$ cat src/rtl/ram_dual_pkg.sv
// Shared defaults and types for the dual-port scratch RAM.
// Consumed by ram_dual_array and ram_dual_port.
package ram_dual_pkg;

  localparam int DATA_WIDTH_DEF = 8;
  localparam int ADDR_WIDTH_DEF = 6;
  localparam int DEPTH          = 2 ** ADDR_WIDTH_DEF;

  typedef logic [DATA_WIDTH_DEF-1:0] data_t;
  typedef logic [ADDR_WIDTH_DEF-1:0] addr_t;

endpackage : ram_dual_pkg

$ cat src/rtl/ram_dual_array.sv
// Flop-based storage array: async-cleared words, one-hot write decode,
// and a combinational read mux that returns the contents before the edge.
module ram_dual_array
  import ram_dual_pkg::*;
#(
  parameter int DATA_WIDTH = DATA_WIDTH_DEF,
  parameter int ADDR_WIDTH = ADDR_WIDTH_DEF
) (
  input  logic                  clk,
  input  logic                  rst_n,
  input  logic                  i_we,
  input  logic [ADDR_WIDTH-1:0] i_write_addr,
  input  logic [DATA_WIDTH-1:0] i_data,
  input  logic [ADDR_WIDTH-1:0] i_read_addr,
  output logic [DATA_WIDTH-1:0] o_rdata
);

  localparam int MEM_DEPTH = 2 ** ADDR_WIDTH;

  logic [MEM_DEPTH-1:0]  w_wr_sel;
  logic [DATA_WIDTH-1:0] w_words [MEM_DEPTH];

  // Each word is its own register so every entry clears on reset.
  for (genvar gi = 0; gi < MEM_DEPTH; gi++) begin : g_word
    logic [DATA_WIDTH-1:0] r_word;

    assign w_wr_sel[gi] = i_we && (i_write_addr == ADDR_WIDTH'(gi));

    always_ff @(posedge clk or negedge rst_n) begin
      if (!rst_n) begin
        r_word <= '0;
      end else if (w_wr_sel[gi]) begin
        r_word <= i_data;
      end
    end

    assign w_words[gi] = r_word;
  end

  assign o_rdata = w_words[i_read_addr];

endmodule : ram_dual_array

$ cat src/rtl/ram_dual_port.sv
// Simple dual-port RAM with registered read (1-cycle latency), read-first on
// same-address collisions; RAM_DUAL_WRITE_THROUGH_EN makes collisions write-through.
module ram_dual_port
  import ram_dual_pkg::*;
#(
  parameter int DATA_WIDTH = DATA_WIDTH_DEF,
  parameter int ADDR_WIDTH = ADDR_WIDTH_DEF
) (
  input  logic                  clk,
  input  logic                  rst_n,
  input  logic [DATA_WIDTH-1:0] data,
  input  logic [ADDR_WIDTH-1:0] write_addr,
  input  logic                  we,
  input  logic [ADDR_WIDTH-1:0] read_addr,
  output logic [DATA_WIDTH-1:0] q
);

  logic [DATA_WIDTH-1:0] w_rdata;
  logic [DATA_WIDTH-1:0] w_q_next;
  logic [DATA_WIDTH-1:0] r_q;

  ram_dual_array #(
    .DATA_WIDTH (DATA_WIDTH),
    .ADDR_WIDTH (ADDR_WIDTH)
  ) u_array (
    .clk          (clk),
    .rst_n        (rst_n),
    .i_we         (we),
    .i_write_addr (write_addr),
    .i_data       (data),
    .i_read_addr  (read_addr),
    .o_rdata      (w_rdata)
  );

`ifdef RAM_DUAL_WRITE_THROUGH_EN
  logic w_bypass;

  // Forward incoming data when this edge writes the word being read.
  assign w_bypass = we && (write_addr == read_addr);
  assign w_q_next = w_bypass ? data : w_rdata;
`else
  assign w_q_next = w_rdata;
`endif

  always_ff @(posedge clk or negedge rst_n) begin
    if (!rst_n) begin
      r_q <= '0;
    end else begin
      r_q <= w_q_next;
    end
  end

  assign q = r_q;

endmodule : ram_dual_port

$ cat config.mk
export PLATFORM = asap7
export DESIGN_NAME = ram_dual_port
export DESIGN_NICKNAME = d
export VERILOG_FILES = /design/src/rtl/ram_dual_pkg.sv /design/src/rtl/ram_dual_array.sv /design/src/rtl/ram_dual_port.sv
export SDC_FILE = /design/constraint.sdc
export NUM_CORES = 1
export LEC_CHECK = 0
export BUFFER_PORTS_ARGS = -buffer_cell BUFx2_ASAP7_75t_R
export CAP_MARGIN = 10
export CORE_ASPECT_RATIO = 1.25
export CORE_MARGIN = 1
export CORE_UTILIZATION = 37
export CORNER = TC
export CTS_CLUSTER_DIAMETER = 50
export DETAILED_ROUTE_END_ITERATION = 12
export MAX_ROUTING_LAYER = M5
export PLACE_DENSITY = 0.58
export SLEW_MARGIN = 20
export SYNTH_ARGS = -nofsm -noshare
export SYNTH_HDL_FRONTEND = slang
export SYNTH_SLANG_ARGS = --single-unit
export TNS_END_PERCENT = 50
$ cat constraint.sdc
# times in ps, capacitances in fF
create_clock -name clk -period 750 [get_ports clk]
set_clock_uncertainty 20 [all_clocks]
set_input_delay 75 -clock clk [delete_from_list [all_inputs] [get_ports clk]]
set_output_delay 75 -clock clk [all_outputs]
set_load 10 [all_outputs]
==> results.md, run 1 <==
* Pwr Density at roughly 4800 mW/mm²
* Routed vias at between 20000 and 30000
* Num rows at about 140
* Adder-cell share of the synthesized area at 0%
* Power Total at 0.002049 W
* Post-Syn Instances at around 2800
* Sequential share of the synthesized area at 49.77%
* Die boundary width at ~31 µm
* Critical-path top delay cell: BUFx10
* Synthesis-stage register bit count at between 500 and 600
* Simple-gate area share of the yosys netlist at slightly above 20%
* Maximum VDD drop at between 2 and 2.5 mV
* Root buffer cell: BUFx8
* Detailed Place HPWL at roughly 6300 µm
* Setup TNS at 0 ps
* I/O pin total at 31
* Main combinational cell family by area after synthesis: compound AO/OA/AOI/OAI gates
* Post-route ant nets at 0
* DRC viols at 0
* Synth warn at 1
* Worst Path Required at about 820 ps
* Initial core utilization at a little under two fifths
* Compound-cell area share of the yosys netlist at roughly a fifth
* Layout cell share with drive strength beyond 1 at 19.43%
* Num CTS Buffers at 30
* Slew Limit Fails at 0
* Routed WL per cell at approximately 2.9 µm
* Largest stage delay on the critical path at 75 ps
* Asr flop ratio synth at 100.0%
* Status: finished clean
* CP most frequent cell: OA211x2
* Cell Chain, Critical Path: BUFx8 > BUFx10 > OA211x2 > OR5x1 > OA211x2 > AO31x2
* Worst-path clk slew at roughly 18 ps
* Yosys top cell by area: DFFASRHQNx1
* Cell area after synthesis at roughly 400 µm²
* Final period utilization at about three fifths
* CTS max path bufs at 3
* H-Tree Depth at 1
* Hold Vio Cnt, Final at 0
* Setup CP Type: in2reg
* GRT overflow at 0
* Highest Clock Rate at approximately 2.3 GHz
* Post-CTS Repair Setup Buffers at 0
* Post-synthesis xor/xnor area fraction at 0%
* Area Overhead vs Synth at 8.187%
* Die H at approximately 39 µm
* Final GP Congestion at 0.6403
* Worst Hold Class: in2reg
* Worst-Margin Slew at around 240 ps
* Crit path launch type: primary input
* Post-Syn Area per Cell at 0.1425 µm²
* First-pass detailed-route iteration total at 4
* DRT iter0 DRCs at about 800
* Crit. End Element: flip-flop
* Most frequent cells after synthesis: DFFASRHQNx1, NAND2x1, AO21x1, INVx1, OA211x2
* Max FO, Critical Path at 100
* Top-count cell post-synth: DFFASRHQNx1
* CTS sink count at 520
* Synth area leaders: DFFASRHQNx1, NAND2x1, AO21x1
* RSZ-0062 raised after global routing: false
* Total core area at ~0.0011 mm²
* Leak at between 200 and 300 nW
* # diodes at 0
* GRT Total Usage at 12.82%
* CP top delay family: compound AO/OA/AOI/OAI gates
* Post-synth top area share at between 40% and 50%
* Post-layout min period at ~440 ps
* WP buf/inv at 2
* Largest net degree at the start of global routing at approximately 110
* Total wire length at 10050 µm
* First-pass GRT wire length at about 15000 µm
* Max cap viols at 0
* CTS tree: done
* Vias per inst at between 7 and 8
* Final setup viols at 0
* Vias in the first global route at 23050
* Distinct cells, synth at 24
* Top FF cell, synth: DFFASRHQNx1
* Hold_buf cts at 5
* Crit path DAT at 510 ps
* Final #Nets at 3180
* Port Buffer Count at 30
* Clock Latency Late Sink at ~110 ps
* Die area at 0.001206 mm²
* Rel. slew slack at about a quarter
## layout by cell type (no fill, tap or decap), types with 2 or more instances in the layout
cell	n
DFFASRHQNx1	520
TIEHIx1	520
NAND2x1	457
AO21x1	354
INVx1	277
OA211x2	264
NOR2x1	208
OA21x2	182
AND3x1	152
OR5x1	56
BUFx2	36
BUFx16f	28
BUFx3	26
AND2x2	20
OR4x1	14
BUFx8	13
AO33x2	8
AO31x2	8
BUFx6f	8
INVx3	5
INVx6	4
BUFx10	3
INVx2	2
OR2x2	2
AND4x1	2
NAND3x1	2
INVx4	2
BUFx24	2
## flip-flops by register name, summed over array words and instances (netlist names)
signal,count
u_array.g_word.r_word,512
q,8
## per-layer routing
layer  vias to the layer above  routed length, µm  track usage [%]
M1                        9533                  -                -
M2                       16130               3938            24.46
M3                        1422               5193            20.89
M4                          80                755            1.238
M5                           0                157            1.265
M6                           0                  0                -
M7                           -                  0                -
## cell type report
| type | count | area (µm²) |
|---|---|---|
| fillers | 5325 | 636.4 |
| flip-flops and latches | 520 | 197.1 |
| multi-input cells | 1730 | 165.3 |
| tie cells | 520 | 22.74 |
| inverters | 279 | 12.23 |
| clock buffers | 41 | 10.83 |
| well taps | 338 | 9.856 |
| repair buffers | 76 | 8.209 |
| clock inverters | 15 | 2.158 |
## report_power, final
group	leakage (nW)	internal, W	total, W	switching (W)
clock	18.7	0.000315	0.000629	0.000315
combinational	171	0.000219	0.000442	0.000223
sequential	95.9	0.000882	0.000978	0.0000951
total	286	0.00142	0.00205	0.000632
## cell families (layout without fill, tap and decap cells)
logic type | Yosys count | count (layout)
other cells | 1 | 520
compound gates | 816 | 816
buf+inv | 529 | 411
simple gates | 914 | 914
flops | 520 | 520
## per-stage QoR
| step | hold slack [ps] | cell area, µm² | setup WS, ps | std cells | util [%] |
|---|---|---|---|---|---|
| 2_1_floorplan | 33.84 | 418.8 | 421.6 | 3299 | - |
| 3_3_place_gp | 49.51 | 413.5 | 285.0 | 3453 | 38.83 |
| 3_5_place_dp | 49.37 | 413.5 | 284.6 | 3453 | 38.83 |
| 4_1_cts | 5.589 | 427.0 | 390.2 | 3514 | 40.10 |
| 5_1_grt | 5.022 | 428.5 | 351.9 | 3519 | 40.24 |
| 6_report | 12.17 | 428.5 | 314.0 | 3519 | 40.24 |
## worst min-delay path: cells and delay by family
kind	cells	cell delay, ps
compound gates	1	24
buf+inv	2	54
## worst paths after layout
kind	cells past startpoint	to	from	slack (ps)
min in group asynchronous	5	u_array.g_word[16].r_word[4]	rst_n	19
worst max register to register	5	q[6]	u_array.g_word[17].r_word[6]	458
max in group asynchronous	6	u_array.g_word[60].r_word[3]	rst_n	569
worst min register to register	2	u_array.g_word[18].r_word[0]	u_array.g_word[18].r_word[0]	49
worst max-delay path	6	q[3]	read_addr[0]	314
worst min-delay path	3	q[2]	read_addr[5]	12
(Power assumes the default switching activity.)
==> run 2, diff against run 1 <==
- PLACE_DENSITY: 0.58 -> 0.6
- clock period: 750 -> 386 ps (I/O delays scaled with it)
==> results.md, run 2 (synthesis gave the netlist of run 1 again) <==
* Layout cell share with drive strength beyond 1 at 22.05% (was 19.43%)
* Net Switching at 0.001213 W (was 0.0006324 W)
* Leak at 302.1 nW (was 286.0 nW)
* DP Area at 422.7 µm² (was 413.5 µm²)
* First-pass detailed-route iteration total at 4 (unchanged)
* CTS sink count at 520 (unchanged)
* Vias per inst at 7.567 (was 7.720)
* Routed WL per cell at 2.769 µm (was 2.855 µm)
* # diodes at 0 (unchanged)
* Most frequent cells in the layout: DFFASRHQNx1, TIEHIx1, NAND2x1 (unchanged)
* Layout Cells excl Fill at 3626 (was 3519)
* Power Internal at 0.002786 W (was 0.001416 W)
* Final core occ at 41.13% (was 40.24%)
* Slew Limit Fails at 0 (unchanged)
* Clock Latency Late Sink at 107 ps (was 110 ps)
* Total wire length at 10040 µm (was 10050 µm)
* Die boundary width at 31.26 µm (unchanged)
* Setup TNS at 0 ps (unchanged)
* GRT Total Usage at 12.78% (was 12.82%)
* CTS max path bufs at 3 (unchanged)
* Port Buffer Count at 30 (unchanged)
* Initial core utilization at 37.19% (unchanged)
* Final instance area at 438.0 µm² (was 428.5 µm²)
* Reg2Reg Setup Slack at 82 ps (was 458 ps)
* Crit path DAT at 377 ps (was 510 ps)
* CTS tree: done (unchanged)
* Final period utilization at 78.65%
* Max cap viols at 0 (unchanged)
* Placed cells at 3533 (was 3453)
* Switch share at 30.33% (was 30.86%)
* Final setup viols at 0 (unchanged)
* Maximum VDD drop at 4.471 mV (was 2.192 mV)
* RSZ-0062 raised after global routing: false (unchanged)
* GRT overflow at 0 (unchanged)
* Power Total at 0.003999 W (was 0.002049 W)
* Highest Clock Rate at between 3 and 4 GHz
* Final GP Congestion at 0.6393 (was 0.6403)
* First-pass GRT wire length at 14630 µm (was 14700 µm)
* RR Startpoint: u_array.g_word[19].r_word[1] (was u_array.g_word[17].r_word[6])
* DRT iter0 DRCs at 996 (was 799)
* Post-layout min period at just over 300 ps
* Total core area at 0.001065 mm² (unchanged)
* Fill count at 5319 (was 5325)
* Max FO, Critical Path at 2 (was 100)
* Pwr Density at 9132 mW/mm² (was 4782 mW/mm²)
* Num CTS Buffers at 29 (was 30)
* DRC viols at 0 (unchanged)
* Worst-path clk slew at 20 ps (was 18 ps)
* Largest Register: u_array.g_word.r_word (unchanged)
* Area Overhead vs Synth at 10.58% (was 8.187%)
* Root buffer cell: BUFx8 (unchanged)
* Critical-path top delay cell: DFFASRHQNx1 (was BUFx10)
* Crit. End Element: flip-flop (unchanged)
* Worst Path Required at 459 ps (was 824 ps)
* Die area at 0.001206 mm² (unchanged)
* Rel. slew slack at 15.87% (was 25.85%)
* Worst-Margin Slew at 269.2 ps (was 237.3 ps)
* Post-route ant nets at 0 (unchanged)
* Crit path launch type: flip-flop (was primary input)
* Reg2reg path depth at 6 (was 5)
* Hold path endpoint: u_array.g_word[29].r_word[4] (was q[2])
* Largest net degree at the start of global routing at 100 (was 114)
* H-Tree Depth at 1 (unchanged)
* Routed vias at 27440 (was 27170)
* CP top delay family: compound AO/OA/AOI/OAI gates (unchanged)
* Worst r2r dst: q[1] (was q[6])
* Cell Chain, Critical Path: NAND2x1 > OA211x2 > OR5x1 > AO33x2 > AO31x2 > BUFx2 (was BUFx8 > BUFx10 > OA211x2 > OR5x1 > OA211x2 > AO31x2)
* Hold path cells at 5 (was 3)
* Status: finished clean (unchanged)
* Logic pwr share at 22.0% (was 21.6%)
* Footprint of the multi-input gates at 165.3 µm² (unchanged)
* Die H at 38.58 µm (unchanged)
* Register area at 197.1 µm² (unchanged)
* CP startpoint: u_array.g_word[19].r_word[1] (was read_addr[0])
* Clock power frac at 30.5% (was 30.7%)
* Detailed Place HPWL at 6606 µm (was 6280 µm)
* WP buf/inv at 1 (was 2)
* Reg power frac at 47.5% (was 47.7%)
* Hold path start: data[4] (was read_addr[5])
* Largest stage delay on the critical path at 65 ps (was 75 ps)
* Vias in the first global route at 23320 (was 23050)
* I/O pin total at 31 (unchanged)
* Flip-flop count of the largest register after layout at 512 (unchanged)
* Hold Vio Cnt, Final at 0 (unchanged)
* Worst Hold Class: in2reg (unchanged)
* Final #Nets at 3288 (was 3180)
* Setup CP Type: reg2reg (was in2reg)
* Num rows at 135 (unchanged)
==> run 2: stage by stage <==
stage                     worst slack (ps)  hold WS (ps)
after floorplan                      94.02        -2.563
after global placement               34.53         27.92
after detailed placement             35.25         27.87
after CTS                            86.85        0.3961
after global routing                 80.49         2.812
final                                82.43         6.999
==> run 2: power by group through the flow <==
stage               combinational, W  clock, W  sequential [W]
detailed placement          0.000862         0         0.00193
floorplan                   0.000738         0         0.00191
CTS                         0.000875   0.00123         0.00190
global route                0.000921   0.00127         0.00191
global placement            0.000857         0         0.00193
finish                      0.000879   0.00122         0.00190
==> run 2: per-layer routing <==
metal,vias to the layer above,wire [µm],track usage [%],share of wire [%]
M2,16100,3700,23.03,37
M1,9748,-,-,-
M6,0,0,-,0
M3,1478,5370,21.81,53
M5,0,187,1.427,1.9
M7,-,0,-,0
M4,114,780,1.199,7.8
==> run 2: layout make-up <==
type                    count  share of cell area, %
well taps                 338                  2.250
inverters                 279                  2.793
repair buffers            185                  4.165
clock inverters            11                 0.2563
flip-flops and latches    520                  45.01
tie cells                 520                  5.193
clock buffers              43                  2.583
multi-input cells        1730                  37.75
==> run 2: how the worst max path moves through the flow <==
stage	endpoint	slack [ps]	cells after the start
3_3_place_gp	q[7]	35	7
6_report	q[1]	82	6
5_1_grt	q[1]	80	6
2_1_floorplan	u_array.g_word[39].r_word[5]	94	7
3_5_place_dp	q[7]	35	7
4_1_cts	q[3]	87	2
==> run 2: worst reg2reg max path, stage delays in order, from the launching register on <==
cell	delay [ps]
DFFASRHQNx1	65
NAND2x1	13
OA211x2	42
OR5x1	58
AO33x2	54
AO31x2	24
BUFx2	18
==> run 2: repair_timing <==
item | in CTS | in global routing
endpoints found under the setup margin | 0 | 0
setup buffers | 0 | 0
endpoints found under the hold margin | 789 | 0
gates resized for setup | 0 | 0
hold buffers | 39 | 0
